--- src/rtl/press_pulse_gen.sv ---
// press_pulse_gen
//   Turns a raw, bouncy, asynchronous push-button level into clean single-cycle
//   enable pulses for a downstream counter. The button is brought into the clock
//   domain through a two-flop synchroniser. A debounce FSM then accepts a press
//   or a release only after the synchronised level has been stable long enough.
//   While the button is held, the block can optionally produce auto-repeat pulses.
//
// Parameters
//   DEBOUNCE_CYCLES  stable synchronised cycles needed to accept a press/release
//   REPEAT_DELAY     held cycles from the first pulse to the first repeat pulse
//   REPEAT_PERIOD    cycles between later repeat pulses
//
// Ports
//   clk        in   single clock for all state
//   rst        in   asynchronous, active-high reset
//   btn_in     in   raw button level (asynchronous to clk, may bounce)
//   repeat_en  in   1 = auto-repeat while held, 0 = one pulse per press
//   en         out  registered one-cycle pulse per accepted press or repeat
//   pressed    out  registered debounced level (held or debouncing a release)

module press_pulse_gen #(
    parameter int DEBOUNCE_CYCLES = 4,
    parameter int REPEAT_DELAY    = 16,
    parameter int REPEAT_PERIOD   = 8
) (
    input  logic clk,
    input  logic rst,
    input  logic btn_in,
    input  logic repeat_en,
    output logic en,
    output logic pressed
);

    localparam int REP_MAX = (REPEAT_DELAY > REPEAT_PERIOD) ? REPEAT_DELAY : REPEAT_PERIOD;
    localparam int DB_W    = (DEBOUNCE_CYCLES > 1) ? $clog2(DEBOUNCE_CYCLES) : 1;
    localparam int REP_W   = (REP_MAX > 1) ? $clog2(REP_MAX) : 1;

    localparam logic [DB_W-1:0]  DB_LAST     = DB_W'(DEBOUNCE_CYCLES - 1);
    localparam logic [REP_W-1:0] DELAY_LAST  = REP_W'(REPEAT_DELAY - 1);
    localparam logic [REP_W-1:0] PERIOD_LAST = REP_W'(REPEAT_PERIOD - 1);

    typedef enum logic [1:0] {
        IDLE       = 2'd0,
        DB_PRESS   = 2'd1,
        HELD       = 2'd2,
        DB_RELEASE = 2'd3
    } state_e;

    logic             s1_q;
    logic             btn_s_q;
    state_e           state_q, state_d;
    logic [DB_W-1:0]  db_cnt_q, db_cnt_d;
    logic [REP_W-1:0] rep_cnt_q, rep_cnt_d;
    logic             first_q, first_d;
    logic             fire_q, fire_d;
    logic             en_q, en_d;
    logic             pressed_q, pressed_d;
    logic [REP_W-1:0] rep_limit;

    // Two-flop synchroniser for the asynchronous button level.
    always_ff @(posedge clk or posedge rst) begin
        if (rst) begin
            s1_q    <= 1'b0;
            btn_s_q <= 1'b0;
        end else begin
            s1_q    <= btn_in;
            btn_s_q <= s1_q;
        end
    end

    // State register, debounce and repeat counters.
    // fire_q marks the edge on which a pulse was decided.
    always_ff @(posedge clk or posedge rst) begin
        if (rst) begin
            state_q   <= IDLE;
            db_cnt_q  <= '0;
            rep_cnt_q <= '0;
            first_q   <= 1'b0;
            fire_q    <= 1'b0;
        end else begin
            state_q   <= state_d;
            db_cnt_q  <= db_cnt_d;
            rep_cnt_q <= rep_cnt_d;
            first_q   <= first_d;
            fire_q    <= fire_d;
        end
    end

    // The first repeat waits the long delay.
    // Later repeats use the shorter period.
    assign rep_limit = first_q ? DELAY_LAST : PERIOD_LAST;

    // Next-state logic.
    // Every state entry clears both counters, so neither counter can wrap.
    always_comb begin
        state_d   = state_q;
        db_cnt_d  = db_cnt_q;
        rep_cnt_d = rep_cnt_q;
        first_d   = first_q;
        fire_d    = 1'b0;
        unique case (state_q)
            IDLE: begin
                if (btn_s_q) begin
                    state_d   = DB_PRESS;
                    db_cnt_d  = '0;
                    rep_cnt_d = '0;
                end
            end
            DB_PRESS: begin
                if (!btn_s_q) begin
                    state_d   = IDLE;
                    db_cnt_d  = '0;
                    rep_cnt_d = '0;
                end else if (db_cnt_q == DB_LAST) begin
                    state_d   = HELD;
                    fire_d    = 1'b1;
                    db_cnt_d  = '0;
                    rep_cnt_d = '0;
                    first_d   = 1'b1;
                end else begin
                    db_cnt_d = db_cnt_q + DB_W'(1);
                end
            end
            HELD: begin
                if (!btn_s_q) begin
                    state_d   = DB_RELEASE;
                    db_cnt_d  = '0;
                    rep_cnt_d = '0;
                end else if (repeat_en) begin
                    if (rep_cnt_q == rep_limit) begin
                        fire_d    = 1'b1;
                        rep_cnt_d = '0;
                        first_d   = 1'b0;
                    end else begin
                        rep_cnt_d = rep_cnt_q + REP_W'(1);
                    end
                end else begin
                    // Re-enabling repeat later restarts the full initial delay.
                    rep_cnt_d = '0;
                    first_d   = 1'b1;
                end
            end
            DB_RELEASE: begin
                if (btn_s_q) begin
                    state_d   = HELD;
                    db_cnt_d  = '0;
                    rep_cnt_d = '0;
                    first_d   = 1'b1;
                end else if (db_cnt_q == DB_LAST) begin
                    state_d   = IDLE;
                    db_cnt_d  = '0;
                    rep_cnt_d = '0;
                end else begin
                    db_cnt_d = db_cnt_q + DB_W'(1);
                end
            end
            default: begin
                state_d = IDLE;
            end
        endcase
    end

    // Output decode.
    // en follows the fire flag.
    // pressed covers both held states, including a release that is still debouncing.
    always_comb begin
        en_d      = fire_q;
        pressed_d = (state_q == HELD) || (state_q == DB_RELEASE);
    end

    // Output register.
    // The outputs are flops so the counter's enable input sees a glitch-free signal.
    always_ff @(posedge clk or posedge rst) begin
        if (rst) begin
            en_q      <= 1'b0;
            pressed_q <= 1'b0;
        end else begin
            en_q      <= en_d;
            pressed_q <= pressed_d;
        end
    end

    assign en      = en_q;
    assign pressed = pressed_q;

endmodule

--- config.mk ---
export PLATFORM = asap7
export DESIGN_NAME = press_pulse_gen
export DESIGN_NICKNAME = d
export VERILOG_FILES = /design/src/rtl/press_pulse_gen.sv
export SDC_FILE = /design/constraint.sdc
export NUM_CORES = 1
export LEC_CHECK = 0
export BUFFER_PORTS_ARGS = -buffer_cell BUFx2_ASAP7_75t_R
export CORE_AREA = 1.2 1.2 5.3 5.5
export CORNER = TC
export DETAILED_ROUTE_END_ITERATION = 12
export DIE_AREA = 0 0 6.5 6.7
export PLACE_DENSITY_LB_ADDON = 0.12
export SYNTH_ARGS = -nofsm -noshare
export SYNTH_HDL_FRONTEND = slang
export SYNTH_SLANG_ARGS = --single-unit
export TNS_END_PERCENT = 30
--- constraint.sdc ---
# times in ps, capacitances in fF
create_clock -name clk -period 310 [get_ports clk]
set_input_delay 46.5 -clock clk [delete_from_list [all_inputs] [get_ports clk]]
set_output_delay 46.5 -clock clk [all_outputs]
set_load 10 [all_outputs]
--- asap7_excerpts/config.mk ---
# Excerpt of asap7/config.mk
# A value set with ?= is a default, which the design's own settings replace.
export DONT_USE_CELLS          = *x1p*_ASAP7* *xp*_ASAP7*
export DONT_USE_CELLS          += SDF* ICG*
export PLACE_DENSITY ?= 0.60
export MIN_ROUTING_LAYER       ?= M2
export MIN_CLK_ROUTING_LAYER   ?= M4
export MAX_ROUTING_LAYER       ?= M7
--- asap7_excerpts/tech.lef ---
# Excerpt of asap7/lef/asap7_tech_1x_201209.lef
LAYER M2
  TYPE ROUTING ;
  DIRECTION HORIZONTAL ;
  WIDTH 0.018 ;
  PITCH 0.045 0.036 ;
END M2
LAYER M3
  TYPE ROUTING ;
  DIRECTION VERTICAL ;
  PITCH 0.036 ;
  WIDTH 0.018 ;
END M3
LAYER M4
  TYPE ROUTING ;
  DIRECTION HORIZONTAL ;
  PITCH 0.048 ;
  WIDTH 0.024 ;
END M4
LAYER M5
  TYPE ROUTING ;
  DIRECTION VERTICAL ;
  PITCH 0.048 ;
  WIDTH 0.024 ;
END M5
LAYER M6
  TYPE ROUTING ;
  DIRECTION HORIZONTAL ;
  PITCH 0.064 ;
  WIDTH 0.032 ;
END M6
LAYER M7
  TYPE ROUTING ;
  DIRECTION VERTICAL ;
  PITCH 0.064 ;
  WIDTH 0.032 ;
  TYPE ROUTING ;
  DIRECTION VERTICAL ;
END M7
# Excerpt of asap7/lef/asap7sc7p5t_28_R_1x_220121a.lef
SITE asap7sc7p5t
  CLASS CORE ;
  SIZE 0.054 BY 0.270 ;
END asap7sc7p5t
--- asap7_excerpts/setRC.tcl ---
# Excerpt of asap7/setRC.tcl
# Resistance in kohm and capacitance in fF, per um of wire. Final timing uses extracted values instead.
set_layer_rc -layer M2 -resistance 4.62311E-02 -capacitance 1.84542E-01
set_layer_rc -layer M3 -resistance 3.63251E-02 -capacitance 1.53955E-01
set_layer_rc -layer M4 -resistance 2.03083E-02 -capacitance 1.89434E-01
set_layer_rc -layer M5 -resistance 1.93005E-02 -capacitance 1.71593E-01
set_layer_rc -layer M6 -resistance 1.18619E-02 -capacitance 1.76146E-01
set_layer_rc -layer M7 -resistance 1.25311E-02 -capacitance 1.47030E-01
set_wire_rc -signal -resistance 3.23151E-02 -capacitance 1.73323E-01
set_wire_rc -clock -resistance 5.13971E-02 -capacitance 1.44549E-01
--- asap7_excerpts/cells.lib ---
/* Excerpt of the cell library that the flow read, with its values unchanged. It holds, for a
   selection of cell families, the type with the most instances after synthesis. It also covers part
   of the worst setup path after layout. Some of that path's arcs have their delay table, with only
   the index points near the path's slews and loads. Of an arc's conditions, only those that set its
   delay on the path are kept. Further tables are examples, with their first few index points only.
   All files have the units and conditions of the first. Other cells, attributes and tables are
   omitted. */
/* asap7/lib/NLDM/asap7sc7p5t_AO_RVT_TT_nldm_211120.lib.gz */
library (asap7sc7p5t_AO_RVT_TT_nldm_211120) {
  delay_model : table_lookup;
  capacitive_load_unit (1,ff);
  leakage_power_unit : "1pW";
  time_unit : "1ps";
  voltage_unit : "1V";
  nom_temperature : 25;
  nom_voltage : 0.7;
  operating_conditions (PVT_0P7V_25C) {
    process : 1;
    temperature : 25;
    voltage : 0.7;
  }
  lu_table_template (delay_template_7x7_x1) {
    variable_1 : input_net_transition;
    variable_2 : total_output_net_capacitance;
  }
  cell (AO21x1_ASAP7_75t_R) {
    area : 0.08748;
    leakage_power () {
      value : 121.333;
    }
    pin (Y) {
      direction : output;
      function : "(A1 * A2) + (B)";
      timing () {
        related_pin : "A2";
        timing_sense : positive_unate;
        timing_type : combinational;
        cell_rise (delay_template_7x7_x1) {
          index_1 ("5, 10, 20");
          index_2 ("0.72, 1.44");
          values ( \
            "16.8038, 20.1051", \
            "18.3292, 21.6238", \
            "21.2231, 24.5057" \
          );
        }
      }
      timing () {
        related_pin : "B";
        timing_sense : positive_unate;
        timing_type : combinational;
        when : "(!A1 * A2)";
        cell_rise (delay_template_7x7_x1) {
          index_1 ("20, 40, 80");
          index_2 ("0.72, 1.44");
          values ( \
            "18.483, 21.5831", \
            "22.6296, 25.7789", \
            "28.2606, 31.4882" \
          );
        }
      }
    }
    pin (A1) {
      direction : input;
      capacitance : 0.556025;
    }
    pin (A2) {
      direction : input;
      capacitance : 0.57002;
    }
    pin (B) {
      direction : input;
      capacitance : 0.570737;
    }
  }
  cell (AO32x1_ASAP7_75t_R) {
    area : 0.11664;
    pin (Y) {
      direction : output;
      function : "(A1 * A2 * A3) + (B1 * B2)";
      timing () {
        related_pin : "A3";
        timing_sense : positive_unate;
        timing_type : combinational;
        when : "(A1 * A2 * B1 * !B2)";
        cell_rise (delay_template_7x7_x1) {
          index_1 ("10, 20, 40");
          index_2 ("0.72, 1.44, 2.88, 5.76");
          values ( \
            "24.0355, 27.7982, 34.2898, 46.131", \
            "25.7983, 29.5538, 36.0521, 47.8987", \
            "28.7988, 32.5942, 39.1622, 51.0518" \
          );
        }
      }
    }
    pin (A1) {
      direction : input;
      capacitance : 0.502399;
    }
    pin (A2) {
      direction : input;
      capacitance : 0.416872;
    }
    pin (A3) {
      direction : input;
      capacitance : 0.465327;
    }
    pin (B1) {
      direction : input;
      capacitance : 0.443051;
    }
    pin (B2) {
      direction : input;
      capacitance : 0.401133;
    }
  }
}
/* asap7/lib/NLDM/asap7sc7p5t_INVBUF_RVT_TT_nldm_220122.lib.gz */
library (asap7sc7p5t_INVBUF_RVT_TT_nldm_211120) {
  cell (INVx1_ASAP7_75t_R) {
    area : 0.04374;
    leakage_power () {
      value : 51.1588;
    }
    pin (Y) {
      direction : output;
      function : "!A";
    }
    pin (A) {
      direction : input;
      capacitance : 0.619928;
    }
  }
}
/* asap7/lib/NLDM/asap7sc7p5t_SEQ_RVT_TT_nldm_220123.lib */
library (asap7sc7p5t_SEQ_RVT_TT_nldm_220123) {
  lu_table_template (delay_template_7x7) {
    variable_1 : input_net_transition;
    variable_2 : total_output_net_capacitance;
  }
  power_lut_template (passive_power_template_7x1) {
    variable_1 : input_transition_time;
  }
  cell (DFFASRHQNx1_ASAP7_75t_R) {
    area : 0.37908;
    leakage_power () {
      value : 288.555;
    }
    pin (QN) {
      direction : output;
      function : "IQN";
      timing () {
        related_pin : "CLK";
        timing_sense : non_unate;
        timing_type : rising_edge;
        cell_fall (delay_template_7x7) {
          index_1 ("20, 40");
          index_2 ("2.88, 5.76");
          values ( \
            "72.3062, 85.7377", \
            "77.9739, 91.4094" \
          );
        }
      }
    }
    pin (CLK) {
      direction : input;
      capacitance : 0.462899;
      internal_power () {
        when : "(!D * !RESETN * !SETN * !QN)";
        rise_power (passive_power_template_7x1) {
          index_1 ("5, 10, 20");
          values ( \
            "0.267014, 0.264108, 0.259228" \
          );
        }
      }
    }
    pin (D) {
      direction : input;
      capacitance : 0.561679;
    }
    pin (RESETN) {
      direction : input;
      capacitance : 0.73979;
    }
    pin (SETN) {
      direction : input;
      capacitance : 1.07945;
    }
    ff (IQN,IQNN) {
      clear : "!SETN";
      clocked_on : "CLK";
      next_state : "!D";
      preset : "!RESETN";
    }
  }
}
/* asap7/lib/NLDM/asap7sc7p5t_SIMPLE_RVT_TT_nldm_211120.lib.gz */
library (asap7sc7p5t_SIMPLE_RVT_TT_nldm_211120) {
  lu_table_template (delay_template_7x7_x1) {
    variable_1 : input_net_transition;
    variable_2 : total_output_net_capacitance;
  }
  cell (AND2x2_ASAP7_75t_R) {
    area : 0.08748;
    leakage_power () {
      value : 149.786;
    }
    pin (Y) {
      direction : output;
      function : "(A * B)";
    }
    pin (A) {
      direction : input;
      capacitance : 0.483326;
    }
    pin (B) {
      direction : input;
      capacitance : 0.526322;
    }
  }
  cell (XOR2x2_ASAP7_75t_R) {
    area : 0.16038;
    pin (Y) {
      direction : output;
      function : "(A * !B) + (!A * B)";
      timing () {
        related_pin : "B";
        timing_sense : negative_unate;
        timing_type : combinational;
        when : "A";
        cell_rise (delay_template_7x7_x1) {
          index_1 ("40, 80");
          index_2 ("2.88, 5.76");
          values ( \
            "47.4716, 53.9766", \
            "55.7896, 62.2897" \
          );
        }
      }
    }
    pin (A) {
      direction : input;
      capacitance : 0.920837;
    }
    pin (B) {
      direction : input;
      capacitance : 0.972031;
    }
  }
}
# The excerpt's cells in the synthesized netlist
[synth_cells_by_type]
columns = ["lib_cell", "n", "total_area_um2"]
rows = [
  ["INVx1", 16, 0.700],
  ["DFFASRHQNx1", 14, 5.307],
  ["AO21x1", 8, 0.700],
  ["AND2x2", 4, 0.350],
  ["AO32x1", 3, 0.350],
  ["XOR2x2", 1, 0.160],
  ["types not in the excerpt (11)", 19, 1.793],
  ["all cells", 65, 9.360],
]

# Worst setup path after layout, arc by arc
# Loads are pin plus wire capacitance. Wire resistance can move a delay away from a plain table lookup.
[layout_path_start]
kind = "reg2reg"
launch_clk_at_ps = 40.5
[layout_path_arcs]
columns = ["lib_cell", "pins", "edge_in_out", "wire_delay_in_ps", "input_slew_ps", "load_fF", "cell_delay_ps", "t_out_ps"]
rows = [
  ["DFFASRHQNx1", "CLK->QN", "rise->fall", 0.0, 22.7, 5.19, 83.6, 124.2],
  ["XOR2x2", "B->Y", "fall->rise", 0.5, 55.2, 3.71, 52.3, 177.0],
  ["AO32x1", "A3->Y", "rise->rise", 0.3, 23.5, 2.51, 34.8, 212.1],
  ["AO21x1", "B->Y", "rise->rise", 0.3, 30.3, 0.62, 20.2, 232.5],
  ["AO21x1", "A2->Y", "rise->rise", 0.0, 10.7, 0.74, 18.6, 251.1],
]
[layout_capture]
arrival_time_ps = 251.2
required_ps = 333.3
setup_slack_ps = 82.1

==> summary.md <==
| Metric | Value |
|---|---|
| Vias in the first global route | 552 |
| Iteration count of the initial detailed-routing pass | 2 |
| Yosys warns | 1 |
| M2 wire length | 50 um |
| Final #Nets | 92 |
| DR WL M3 | 63 um |
| Relative slew slack | 64.6% |
| Starting DRC count in detailed routing | 9 |
| Fraction of layout cells with a size suffix above 1 | 20.9% |
| Synth Cell Area | 9.36 um^2 |
| Final Max Slew Viols | 0 |
| Postcts setup bufs | 0 |
| Die Area | 43.6 um^2 |
| Clock Sinks | 14 |
| Worst-skew pair later-pin latency | 41 ps |
| Count of final setup violators | 0 |
| Antenna diode count | 0 |
| Reg clk slew, reported paths | 23 ps |
| RSZ-0062 raised after global routing | false |
| Clock period minus worst slack | 228 ps |
| M4 WL post-DR | 10 um |
| # Max-Cap Violations | 0 |
| Hold Crit Class | in -> reg |
| Vias per cell | 5.13 |
| FF+latch count, synth | 14 |
| Worst vdd ir | 3.63 mV |
| Initial Util | 57.1% |
| Post-route ant nets | 0 |
| Clock skew | 2.97 ps |
| Pwr Total | 0.159 mW |
| Post-CTS Hold Fix Bufs | 0 |
| DIE WIDTH | 6.50 um |
| Crit Path Max Fanout | 6 |
| Post-DP HPWL | 102 um |
| Vias | 595 |
| GRT overflow | 0 |
| Global placement routability congestion | 0.552 |
| Area grow syn2layout | 21.7% |
| WP data required | 333 ps |
| Cells after Synth | 65 |
| Critical Setup Path Class | reg -> reg |
| CP Capture Type | flip-flop |
| Post-synthesis sequential area ratio | 56.7% |
| Lkg Pwr | 6.85 nW |
| F_max | 4390 MHz |
| IO buf count | 5 |
| Root Buffer | BUFx2 |
| Finished Core Util | 69.4% |
| Final Hold Viols | 0 |
| CTS tree | built |
| Crit path launch type | flip-flop |
| Routed WL per cell | 1.11 um |
| Core area | 16.4 um^2 |
| H-tree depth | 1 |
| Yosys cell types | 17 |
| Cts repair resizes | 0 |
| Result of the run | completed |
| Post-Route WL | 129 um |
| Final period util | 73.5% |
| Core Rows | 15 |
| Largest net degree at the start of global routing | 15 |
| CTS buffer count | 3 |
| Die Height | 6.70 um |
| PD cells | 14000 mW/mm^2 |
| Worst-case clock buffer depth | 2 |
| First-pass GRT wire length | 227 um |
| Tot GR Track Use | 4.31% |
| Syn_area_per_cell | 0.144 um^2 |
| Drt drc | 0 |
| Ports | 6 |
| Worst slew pin tran | 113 ps |
| TNS Setup | 0 ps |
| Data arrival, critical path | 251 ps |
-- sequential cells by signal, summed over array words and instances, names as in the netlist --
signal and cells:
en_d 1, state_q 2, en 1, s1_q 1, pressed 1, rep_cnt_q 4, btn_s_q 1, first_q 1
db_cnt_q 2
-- worst paths after layout --
| check | startpoint | endpoint | slack (ps) | cells past startpoint |
|---|---|---|---|---|
| setup / recovery | state_q[1] | rep_cnt_q[3] | 82 | 4 |
| hold / removal | btn_in | s1_q | 5 | 1 |
| setup reg to reg | state_q[1] | rep_cnt_q[3] | 82 | 4 |
| hold reg to reg | s1_q | btn_s_q | 44 | 1 |
| max in group asynchronous | rst | en_d | 258 | 2 |
| min in group asynchronous | rst | state_q[1] | 28 | 2 |
-- kinds of logic (layout without fill, tap and decap cells) --
group	Yosys count	after routing	share of synthesized area, %
AO/OA/AOI/OAI	14	14	15.0
AND/OR/NAND/NOR	17	17	16.4
XOR/XNOR	2	2	3.43
flip-flops	14	14	56.7
other	1	14	0.467
buffers and inverters	17	25	8.10
-- report_power, final --
group	internal [mW]	switching (mW)	total, mW
Combinational	0.0293	0.0359	0.0652
Clock	0.0100	0.0148	0.0249
Sequential	0.0572	0.0123	0.0695
Total	0.0965	0.0630	0.159
-- layout by cell type, fill, tap and decap left out, types with 3 or more instances in the layout --
| cell | instances |
|---|---|
| AND2x2 | 4 |
| AND3x1 | 4 |
| AND4x1 | 3 |
| AO21x1 | 8 |
| AO32x1 | 3 |
| BUFx2 | 8 |
| DFFASRHQNx1 | 14 |
| INVx1 | 16 |
| OR3x1 | 3 |
| TIEHIx1 | 14 |
-- worst max-delay path: stages, from the launching register on --
cell and delay, ps:
DFFASRHQNx1 84, XOR2x2 52, AO32x1 35, AO21x1 20, AO21x1 19
-- cells in the mapped netlist, drive strengths merged --
cell       count  area, um^2
XOR2           1       0.160
INV           17       0.758
AND2           4       0.350
OR2            1      0.0875
DFFASRHQN     14        5.31
OA21           2       0.204
NOR2           1      0.0875
XNOR2          1       0.160
AO32           3       0.350
AO21           8       0.700
AND4           3       0.306
OAI22          1       0.146
AND3           4       0.350
NAND2          1      0.0875
TIEHI          1      0.0437
OR3            3       0.262
-- area by class of cell --
type                            count  area, um^2
Sequential cell                    14        5.31
Fill cell                          85        5.02
Multi-Input combinational cell     33        3.25
Tap cell                           30       0.875
Inverter                           17       0.758
Tie cell                           14       0.612
Timing Repair Buffer                5       0.365
Clock buffer                        3       0.219
-- routing by layer --
metal	global-route usage, %	share of wire [%]
M7	0	0
M4	1.65	7.8
M6	0	0
M2	8.92	39
M5	2.37	3.1
M3	8.31	49
-- stage by stage --
stage | hold WS [ps] | cell area (um^2) | setup slack [ps] | std cells
2_1_floorplan | 36.1 | 9.93 | 98.7 | 78
3_3_place_gp | 47.6 | 11.2 | 93.1 | 113
3_5_place_dp | 48.1 | 11.2 | 87.6 | 113
4_1_cts | 3.66 | 11.4 | 83.5 | 116
5_1_grt | 1.34 | 11.4 | 77.5 | 116
6_report | 4.87 | 11.4 | 82.1 | 116
Power figures use the tool's default switching activity.
